`config.mk`:
```
export PLATFORM = ihp-sg13g2
export DESIGN_NAME = bcd_disp_scan
export DESIGN_NICKNAME = d
export VERILOG_FILES = /design/src/rtl/bcd_disp_scan.sv
export SDC_FILE = /design/constraint.sdc
export NUM_CORES = 1
export LEC_CHECK = 0
export ABC_CLOCK_PERIOD_IN_PS = 4300
export BUFFER_PORTS_ARGS = -buffer_cell sg13g2_buf_2
export CORE_ASPECT_RATIO = 0.6
export CORE_MARGIN = 25
export CORE_UTILIZATION = 30
export DETAILED_ROUTE_END_ITERATION = 8
export GPL_TIMING_DRIVEN = 0
export HOLD_SLACK_MARGIN = 0.02
export SYNTH_ARGS = -nofsm -noshare
export SYNTH_HDL_FRONTEND = slang
export SYNTH_SLANG_ARGS = --single-unit
```
`constraint.sdc`:
```
create_clock -name clk -period 4.3 [get_ports clk]
set_clock_uncertainty 0.2 [all_clocks]
set_input_delay 0.215 -clock clk [delete_from_list [all_inputs] [get_ports clk]]
set_output_delay 0.215 -clock clk [all_outputs]
set_load 0.01 [all_outputs]
```
`src/rtl/bcd_disp_scan.sv`:
```
// Multiplexed 4-digit common-anode seven-segment scanner with a pending/shown double buffer.
// Define BCD_DISP_LZB_EN to enable leading-zero blanking of digits 3..1.
module bcd_disp_scan #(
    parameter int CLK_DIV = 50000
) (
    input  logic        clk,
    input  logic        rst_n,
    input  logic [15:0] bcd,
    input  logic        load,
    output logic [3:0]  an,
    output logic [6:0]  seg,
    output logic        frame
);

    localparam int CW = $clog2(CLK_DIV);
    localparam logic [CW-1:0] CNT_MAX = CW'(CLK_DIV - 1);

    logic [CW-1:0] cnt;
    logic [1:0]    idx;
    logic [15:0]   pend;
    logic [15:0]   shown;
    logic          boundary_d;
    logic          tick;
    logic          boundary;
    logic [3:0]    digit;
    logic          blank;

    assign tick     = (cnt == CNT_MAX);
    assign boundary = tick && (idx == 2'd3);
    assign digit    = shown[{idx, 2'b00} +: 4];

    // A digit is blanked only when it and every more significant shown digit are zero.
`ifdef BCD_DISP_LZB_EN
    always_comb begin
        blank = 1'b0;
        case (idx)
            2'd3:    blank = (shown[15:12] == 4'd0);
            2'd2:    blank = (shown[15:8] == 8'd0);
            2'd1:    blank = (shown[15:4] == 12'd0);
            default: blank = 1'b0;
        endcase
    end
`else
    assign blank = 1'b0;
`endif

    function automatic logic [6:0] decode(input logic [3:0] d);
        case (d)
            4'd0:    return 7'b1000000;
            4'd1:    return 7'b1111001;
            4'd2:    return 7'b0100100;
            4'd3:    return 7'b0110000;
            4'd4:    return 7'b0011001;
            4'd5:    return 7'b0010010;
            4'd6:    return 7'b0000010;
            4'd7:    return 7'b1111000;
            4'd8:    return 7'b0000000;
            4'd9:    return 7'b0010000;
            default: return 7'b0111111;
        endcase
    endfunction

    // Frame pulse is delayed one extra cycle so it coincides with digit 0 of the new value.
    always_ff @(posedge clk or negedge rst_n) begin
        if (!rst_n) begin
            cnt        <= '0;
            idx        <= 2'd0;
            pend       <= 16'h0000;
            shown      <= 16'h0000;
            boundary_d <= 1'b0;
            an         <= 4'b1111;
            seg        <= 7'b1111111;
            frame      <= 1'b0;
        end else begin
            cnt <= tick ? '0 : cnt + 1'b1;
            if (load)
                pend <= bcd;
            if (tick)
                idx <= idx + 2'd1;
            if (boundary)
                shown <= pend;
            boundary_d <= boundary;
            frame      <= boundary_d;
            an         <= ~(4'b0001 << idx);
            seg        <= blank ? 7'b1111111 : decode(digit);
        end
    end

endmodule

```
==> impl_metrics.ini, run 1 <==
[run_status]
outcome = complete, but fails checks
violations = max-fanout violations

[floorplanning]
die-area_sq_mm = 0.0314
die_x_um = 213
initial_core_util = 0.311
core_sq_mm = 0.0153
tap_cells = 0
rows = 25
die_h_um = 148
design.portCount = 31

[timing]
rsz0062_at_grt = no
slew_headroom = 0.788
whs_ps = 59.2
setup_viol = 0
fmax_mhz = 482
max_slew.worst_pin.slew_ps = 532
drv_fanout = 1
fin_tns_setup_ps = 0
min_period_ps = 2080
fin_crit_sh = 0.483
hold_viol = 0
slew_violations = 0

[drt]
vias_per_cell = 5.69
firstDrtPassIters = 4
route.metal3.wl_mm = 3.79
vias = 1570
drt_iter0_markers = 66
wire_per_inst_um = 26.4
ant_nets = 0
route.detailed.drc = 0
metal2Wirelength_mm = 3.47
metal4_length_um = 37
routed_wl_mm = 7.29

[grt]
track_usage = 0.0336
grt_pass1_vias = 1721
grt_pass1_wl_mm = 11.2
antenna_found_initial = 0
grt_max_degree = 17
grt.overflow.total = 0

[clocking]
cts_resized = 0
cts_num_sinks = 63
ctsHoldBuffers = 18
cts-root-buf = buf_8
cts_buffer_depth = 2
clk_pin_slew_worst_paths_ps = 30
clock_latency_ps = 290
numCtsBuffers = 17
cts_tree = built
htreeDepth = 4
post-cts-setup-buffer-count = 0

[synthesis]
synth_xor_area_frac = 0.0518
ys.flop_type = dfrbpq_1
synth_top_cell_area_share = 0.648
yosysTopAreaCell = dfrbpq_1
synthCells = 197
synth_common_cells = 63 x dfrbpq_1, 33 x mux2_1, 18 x inv_1, 14 x nor2_1, 11 x xnor2_1
synth_area_leaders = dfrbpq_1 65%, mux2_1 13%, xnor2_1 3.4%
synth_compound_area_frac = 0.0175
synth_area_sq_mm = 0.00476
synth_comb_area_leader = multiplexers
yosysMostFrequentCell = dfrbpq_1
synth.avg_cell_area_sq_um = 24.2
muxShareOfSynthArea = 0.158
synth-simple-area-share = 0.0914
syn_nets = 216
ys_seq_elements = 63
ys_seq_area_frac = 0.648
yosysUniqueCellTypes = 25
yosysWarnings = 1

[final_layout]
num-fill-cells = 890
design_area_sq_mm = 0.00618
nets = 296
antenna_cells = 0
syn_to_final_growth_pct = 29.7
final_cells = 276
fin_util = 0.403
layout-drive-gt1-share = 0.181

[place]
dpl_cell_area_sq_mm = 0.00513
dp_hpwl_mm = 5.36
gp_congestion = 0.497
portBuffers = 29
dp.cells = 240

[setup_path]
criticalPathCategory = register to register
end_kind = register
startpoint_type = register
cp_max_fo = 8
arrival_ps = 2050
cp_data_required_time_ps = 4270

[min_path]
min_path_type = input port to register

[power]
p_per_area_mw_per_mm2 = 258
max-vdd-ir-drop_v = 0.00479
p_leak_uw = 0.624

[flow_run]
cap_violations = 0
## state kept, by name (all words and copies together) (netlist names)
name	count
idx	2
frame	1
cnt	16
boundary_d	1
seg	7
shown	16
an	4
pend	16
## where the power goes
group / total [uW] / internal, uW / switching [uW]
Sequential: 798 / 793 / 5.17
Clock: 762 / 556 / 205
Combinational: 36.1 / 22.6 / 13.5
Total: 1600 / 1370 / 224
## layer usage
| layer | share of wire | track usage | vias to the layer above |
|---|---|---|---|
| Metal3 | 0.52 | 0.0630 | 10 |
| Metal1 | - | - | 887 |
| Metal5 | 0 | 0 | - |
| Metal4 | 0.0051 | 0 | 0 |
| Metal2 | 0.48 | 0.0721 | 673 |
## worst paths after layout
kind                                    start  depth (start not counted)                     to  slack, ps
hold reg to reg             cnt[11]$_DFF_PN0_                          1      cnt[11]$_DFF_PN0_         90
hold / removal                           load                          2    pend[3]$_DFFE_PN0P_         60
min in group asynchronous               rst_n                          3   shown[7]$_DFFE_PN0P_        390
setup / recovery           idx[1]$_DFFE_PN0P_                          7  shown[14]$_DFFE_PN0P_       2220
setup reg to reg           idx[1]$_DFFE_PN0P_                          7  shown[14]$_DFFE_PN0P_       2220
max in group asynchronous               rst_n                          5  shown[13]$_DFFE_PN0P_       2940
## kinds of logic (layout without fill, tap and decap cells)
| family | after synthesis | after routing |
|---|---|---|
| flops | 63 | 63 |
| simple gates | 48 | 48 |
| mux | 37 | 37 |
| buf+inv | 24 | 103 |
| xor+xnor | 17 | 17 |
| compound gates | 8 | 8 |
## worst max-delay path: stages, from the launching register on
cell and delay, ps:
dfrbpq_1 170, buf_2 70, buf_1 240, nand2_1 180, nor4_2 490, buf_8 190, buf_1 200, mux2_1 200
## placed cells by master (no fill, tap or decap), drive strengths merged, types with 5 or more instances in the layout
cell type    netlist  layout
buf                6      66
dfrbpq            63      63
dlygate4sd3        0      18
inv               18      19
mux2              33      33
nand2              7       7
nand4              5       5
nor2              14      14
nor4               5       5
xnor2             11      11
xor2               6       6
## area by class of cell
type                       count  area, sq um  area share
sequential                    63         3090       0.500
clock inverter                 1         5.44    0.000881
buffer                         6         63.5      0.0103
timing repair buffer          61          659       0.107
multi-input combinational    110         1520       0.246
clock buffer                  17          749       0.121
inverter                      18         98.0      0.0159
## metrics by stage
stage                     worst slack (ps)  power, uW
after floorplan                       2810        814
after global placement                2580        829
after detailed placement              2200        832
after CTS                             2170       1610
after global routing                  2020       1640
final                                 2220       1600
(Power assumes the default switching activity.)
==> inputs of run 2 (changes only) <==
--- a/config.mk
+++ b/config.mk
@@ -5,7 +5,8 @@
 export SDC_FILE = /design/constraint.sdc
 export NUM_CORES = 1
 export LEC_CHECK = 0
-export ABC_CLOCK_PERIOD_IN_PS = 4300
+export ABC_AREA = 1
+export ABC_CLOCK_PERIOD_IN_PS = 2100
 export BUFFER_PORTS_ARGS = -buffer_cell sg13g2_buf_2
 export CORE_ASPECT_RATIO = 0.6
 export CORE_MARGIN = 25
==> constraint.sdc (replaced) <==
create_clock -name clk -period 2.1 [get_ports clk]
set_clock_uncertainty 0.2 [all_clocks]
set_input_delay 0.105 -clock clk [delete_from_list [all_inputs] [get_ports clk]]
set_output_delay 0.105 -clock clk [all_outputs]
set_load 0.01 [all_outputs]
==> run 2 against run 1 <==
Against the previous run:
- the flow still finishes with violations (max-fanout violations)
- synthesized cell count grew 36%
- first-iteration DRC count grew 30%
- area after synthesis shrank 0.27%
- register-to-register slack lost 2000 ps
- largest cell class unchanged
- highest routed layer unchanged
==> impl_metrics.ini, run 2 <==
[drt]
drt_iter0_markers = 86
vias = 1953
vias_per_cell = 5.50
wire_per_inst_um = 23.9
firstDrtPassIters = 5
route.detailed.drc = 0
ant_nets = 0
routed_wl_mm = 8.48

[clocking]
cts_buffer_depth = 2
numCtsBuffers = 17
htreeDepth = 4
cts_resized = 0
clock_latency_ps = 290
cts_num_sinks = 63
cts_tree = built
cts-root-buf = buf_8
clk_pin_slew_worst_paths_ps = 30

[synthesis]
synth_area_sq_mm = 0.00475
yosysUniqueCellTypes = 23
ys.flop_type = dfrbpq_1
synth_top_cell_area_share = 0.650
yosysWarnings = 1
ys_seq_elements = 63
yosysTopAreaCell = dfrbpq_1
syn_nets = 286
synth.avg_cell_area_sq_um = 17.8
synth_area_leaders = dfrbpq_1 65%, nand2_1 6.9%, o21ai_1 6.9%
yosysMostFrequentCell = dfrbpq_1
ys_seq_area_frac = 0.650
synth_common_cells = 63 x dfrbpq_1, 45 x inv_1, 45 x nand2_1, 36 x o21ai_1, 15 x nor2_1
synthCells = 267

[power]
pwr-share-comb = 0.029
p_leak_uw = 0.606
p_sw_frac = 0.143
max-vdd-ir-drop_v = 0.00956
internal_power_uw = 2810
p_per_area_mw_per_mm2 = 521
sequentialPowerShare = 0.496
p_switching_uw = 468
p_clk_frac = 0.475

[final_layout]
fin_util = 0.412
layout_commonest_cell = dfrbpq_1
layout-drive-gt1-share = 0.152
design_area_sq_mm = 0.00629
final_cell_mix = 63 x dfrbpq_1, 46 x inv_1, 45 x nand2_1
nets = 375
syn_to_final_growth_pct = 32.5
largestRegisters = cnt (16), pend (16), shown (16)
antenna_cells = 0

[floorplanning]
tap_cells = 0
design.portCount = 31
die_x_um = 212
die-area_sq_mm = 0.0313
rows = 25
die_h_um = 147
initial_core_util = 0.311
core_sq_mm = 0.0153

[setup_path]
startpoint_type = register
arrival_ps = 1830
cp_data_required_time_ps = 2080
end_kind = register
criticalPathCategory = register to register
cp_max_fo = 4

[timing]
drv_fanout = 1
fin_crit_sh = 0.884
slew_violations = 0
hold_viol = 0
setup_viol = 0
rsz0062_at_grt = no
min_period_ps = 1860
whs_ps = 76.6
max_slew.worst_pin.slew_ps = 364
slew_headroom = 0.855
fmax_mhz = 539
finalWorstSetupSlack_ps = 244
fin_tns_setup_ps = 0

[run_status]
outcome = complete, but fails checks
violations = max-fanout violations

[place]
gp_congestion = 0.501
post-place-ws_ps = 234
portBuffers = 29
dp_hpwl_mm = 6.39
dpl_cell_area_sq_mm = 0.00513

[grt]
grt_pass1_wl_mm = 13.6
track_usage = 0.0390
antenna_found_initial = 0
grt_max_degree = 17
grt.overflow.total = 0
grt_pass1_vias = 2179

[min_path]
min_path_type = register to register

[flow_run]
cap_violations = 0
==> run 2: layer usage <==
metal	vias to the layer above	routed length, um	track usage
Metal3	6	4480	0.0763
Metal1	1082	-	-
Metal2	865	3990	0.0796
Metal5	-	0	0
Metal4	0	12	0
==> run 2: layout make-up <==
class | instances | area (sq um)
clock inverters | 1 | 5.44
fillers | 926 | 8990
inverters | 46 | 252
flip-flops and latches | 63 | 3090
clock buffers | 17 | 749
multi-input cells | 150 | 1360
repair buffers | 70 | 787
plain buffers | 8 | 58.1
==> run 2: cells by family (layout without fill, tap and decap cells) <==
| group | count (synthesis) | after routing | synth area share |
|---|---|---|---|
| and+or+nand+nor | 93 | 93 | 0.164 |
| DFF | 63 | 63 | 0.650 |
| buffers and inverters | 54 | 142 | 0.0653 |
| AOI/OAI and AO/OA | 49 | 49 | 0.0966 |
| xor gates and xnor gates | 8 | 8 | 0.0244 |
==> run 2: critical path: stages, from the launching register on <==
cell and delay [ps]:
dfrbpq_1 210, nand2_2 90, nor3_2 150, nand4_1 290, nor3_2 200, nand3_1 230, nor3_2 180, nand2_2 80
nand2_2 40, nor2b_2 90
==> run 2: worst paths after layout <==
| check | endpoint | depth (start not counted) | start | slack (ps) |
|---|---|---|---|---|
| setup / recovery | cnt[15]$_DFF_PN0_ | 9 | cnt[0]$_DFF_PN0_ | 240 |
| hold / removal | cnt[1]$_DFF_PN0_ | 1 | cnt[1]$_DFF_PN0_ | 80 |
| setup reg to reg | cnt[15]$_DFF_PN0_ | 9 | cnt[0]$_DFF_PN0_ | 240 |
| hold reg to reg | cnt[1]$_DFF_PN0_ | 1 | cnt[1]$_DFF_PN0_ | 80 |
| max in group asynchronous | shown[0]$_DFFE_PN0P_ | 4 | rst_n | 1150 |
| min in group asynchronous | frame$_DFF_PN0_ | 3 | rst_n | 140 |
==> run 2: repair_timing <==
action                    4_1_cts  5_1_grt
setup buffers                   0        0
hold buffers                   25        0
hold endpoints to repair       17        0
==> run 2: power by group through the flow <==
stage / logic, uW / registers, uW / clock network, uW
floorplan: 22.6 / 1640 / 0
global placement: 55.3 / 1640 / 0
detailed placement: 64.0 / 1640 / 0
CTS: 94.7 / 1630 / 1580
global route: 105 / 1630 / 1630
finish: 93.7 / 1630 / 1560
==> run 2: through the flow <==
| step | power, uW | instances |
|---|---|---|
| 6_report | 3280 | 355 |
| 5_1_grt | 3360 | 355 |
| 4_1_cts | 3300 | 355 |
| 3_5_place_dp | 1700 | 312 |
| 3_3_place_gp | 1700 | 296 |
| 2_1_floorplan | 1660 | 267 |
==> inputs of run 3 (changes only) <==
--- a/config.mk
+++ b/config.mk
@@ -8,7 +8,7 @@
 export ABC_AREA = 1
 export ABC_CLOCK_PERIOD_IN_PS = 2100
 export BUFFER_PORTS_ARGS = -buffer_cell sg13g2_buf_2
-export CORE_ASPECT_RATIO = 0.6
+export CORE_ASPECT_RATIO = 1.1
 export CORE_MARGIN = 25
 export CORE_UTILIZATION = 30
 export DETAILED_ROUTE_END_ITERATION = 8
==> run 3 against run 2 <==
Against the previous run:
- the flow still finishes with violations (max-fanout violations)
- combinational power up 8%
- sequential share of layout area up 1.6 points
- total power down 20%
- via count down 1.7%
- final cell count up 2.8%
- count of clock-buffer cells in the layout unchanged
- clock power down 43%
- register-to-register slack better by 30 ps
- core utilization down 1.5 points
- fmax up 1.4%
- highest routed layer unchanged
- critical path depth unchanged
==> impl_metrics.ini, run 3 (same netlist as run 2, synthesis figures left out) <==
[run_status]
outcome = complete, but fails checks
violations = max-fanout violations

[place]
gp_congestion = 0.493
post-place-ws_ps = 267
portBuffers = 29
dp_hpwl_mm = 5.72

[floorplanning]
rows = 34
die_x_um = 170
core_sq_mm = 0.0154
die_h_um = 182
tap_cells = 0
initial_core_util = 0.309
design.portCount = 31
die-area_sq_mm = 0.0309

[setup_path]
reg2reg_setup_slack_ps = 270
slowest_delay_ps = 260
cpMaxStageDelayCell = nand4_1
criticalPathCategory = register to register
cp.depth = 9
rr_worst_depth = 9
startpoint_type = register
cp_data_required_time_ps = 2110
cp_max_fo = 4
worst-path-buf-inv = 0
end_kind = register
arrival_ps = 1840
critical_path.top_delay_family = simple AND/OR/NAND/NOR gates
path_cells = nand2_2, nor3_2, nand4_1, nor3_2, nand3_1, nor3_2, nand2_2, nand2_2, nor2b_2

[grt]
grt_pass1_wl_mm = 12.3
antenna_found_initial = 0
grt_max_degree = 17
track_usage = 0.0359
grt.overflow.total = 0
grt_pass1_vias = 2037

[drt]
vias = 1920
route.detailed.drc = 0
routed_wl_mm = 7.57
drt_iter0_markers = 77
routed.top_layer = Metal4
ant_nets = 0
route.metal3.wl_mm = 3.54
vias_per_cell = 5.26
wire_per_inst_um = 20.7
metal4_length_um = 22
firstDrtPassIters = 4
metal2Wirelength_mm = 4.01

[clocking]
cts_resized = 0
numCtsBuffers = 17
cts_num_sinks = 63
cts_tree = built
cts_buffer_depth = 2
clock_latency_ps = 330
cts-root-buf = buf_4
htreeDepth = 4
clk_pin_slew_worst_paths_ps = 30
post-cts-setup-buffer-count = 0

[timing]
fin_crit_sh = 0.872
setup_viol = 0
fmax_mhz = 546
slew_headroom = 0.857
drv_fanout = 1
fin_tns_setup_ps = 0
hold_viol = 0
slew_violations = 0
finalWorstSetupSlack_ps = 269
max_slew.worst_pin.slew_ps = 358
rsz0062_at_grt = no
min_period_ps = 1830
whs_ps = 60.7

[final_layout]
num-fill-cells = 930
final_cell_mix = 63 x dfrbpq_1, 46 x inv_1, 45 x nand2_1
layout-drive-gt1-share = 0.148
antenna_cells = 0
largestRegisters = cnt (16), pend (16), shown (16)
nets = 385
syn_to_final_growth_pct = 28.2
layout_commonest_cell = dfrbpq_1

[power]
p_per_area_mw_per_mm2 = 429
p_leak_uw = 0.622
max-vdd-ir-drop_v = 0.00466

[min_path]
hold_depth = 5
min_path_type = input port to register

[flow_run]
cap_violations = 0
## run 3: cell count changes in the layout (fill, tap and decap cells not counted), sizes merged
cell         change
buf              +1
dlygate4sd3      +9
## run 3: where the power goes
group	internal, uW	switching [uW]	total (uW)
sequential	1620	3.50	1620
clock	574	314	888
combinational	55.8	45.0	101
## run 3: worst paths after layout
check	startpoint	endpoint
min in group asynchronous	rst_n	seg[6]$_DFF_PN1_
max in group asynchronous	rst_n	idx[0]$_DFFE_PN0P_
max reg2reg	cnt[0]$_DFF_PN0_	cnt[15]$_DFF_PN0_
min reg2reg	cnt[1]$_DFF_PN0_	cnt[1]$_DFF_PN0_
min	load	pend[12]$_DFFE_PN0P_
max	cnt[0]$_DFF_PN0_	cnt[15]$_DFF_PN0_
## run 3: area by class of cell
cell class	instances	area [sq um]	share of cell area
plain buffers	8	58.1	0.00953
clock buffers	17	392	0.0643
clock inverters	1	5.44	0.000894
inverters	46	252	0.0414
multi-input cells	150	1360	0.223
flip-flops and latches	63	3090	0.507
repair buffers	80	942	0.155
## run 3: metal layers
| layer | global-route usage | up-vias |
|---|---|---|
| Metal1 | - | 1102 |
| Metal2 | 0.0833 | 810 |
| Metal3 | 0.0623 | 8 |
| Metal4 | 0 | 0 |
| Metal5 | 0 | - |
## run 3: through the flow
stage / power (uW) / cells / utilization / area [sq um]
CTS: 2640 / 364 / 0.396 / 6080
finish: 2610 / 365 / 0.397 / 6090
global route: 2700 / 365 / 0.397 / 6090
floorplan: 1660 / 267 / - / 4750
global placement: 1690 / 296 / 0.326 / 5020
detailed placement: 1700 / 312 / 0.334 / 5130
## run 3: worst min-delay path, cell delays in order
cell and delay, ps:
buf_1 80, buf_1 110, buf_1 170, nand2_1 60, o21ai_1 40
## run 3: what timing repair did
action                                 in CTS  in global routing
setup endpoints to repair                   0                  0
endpoints found under the hold margin      18                  0
hold buffers                               34                  0
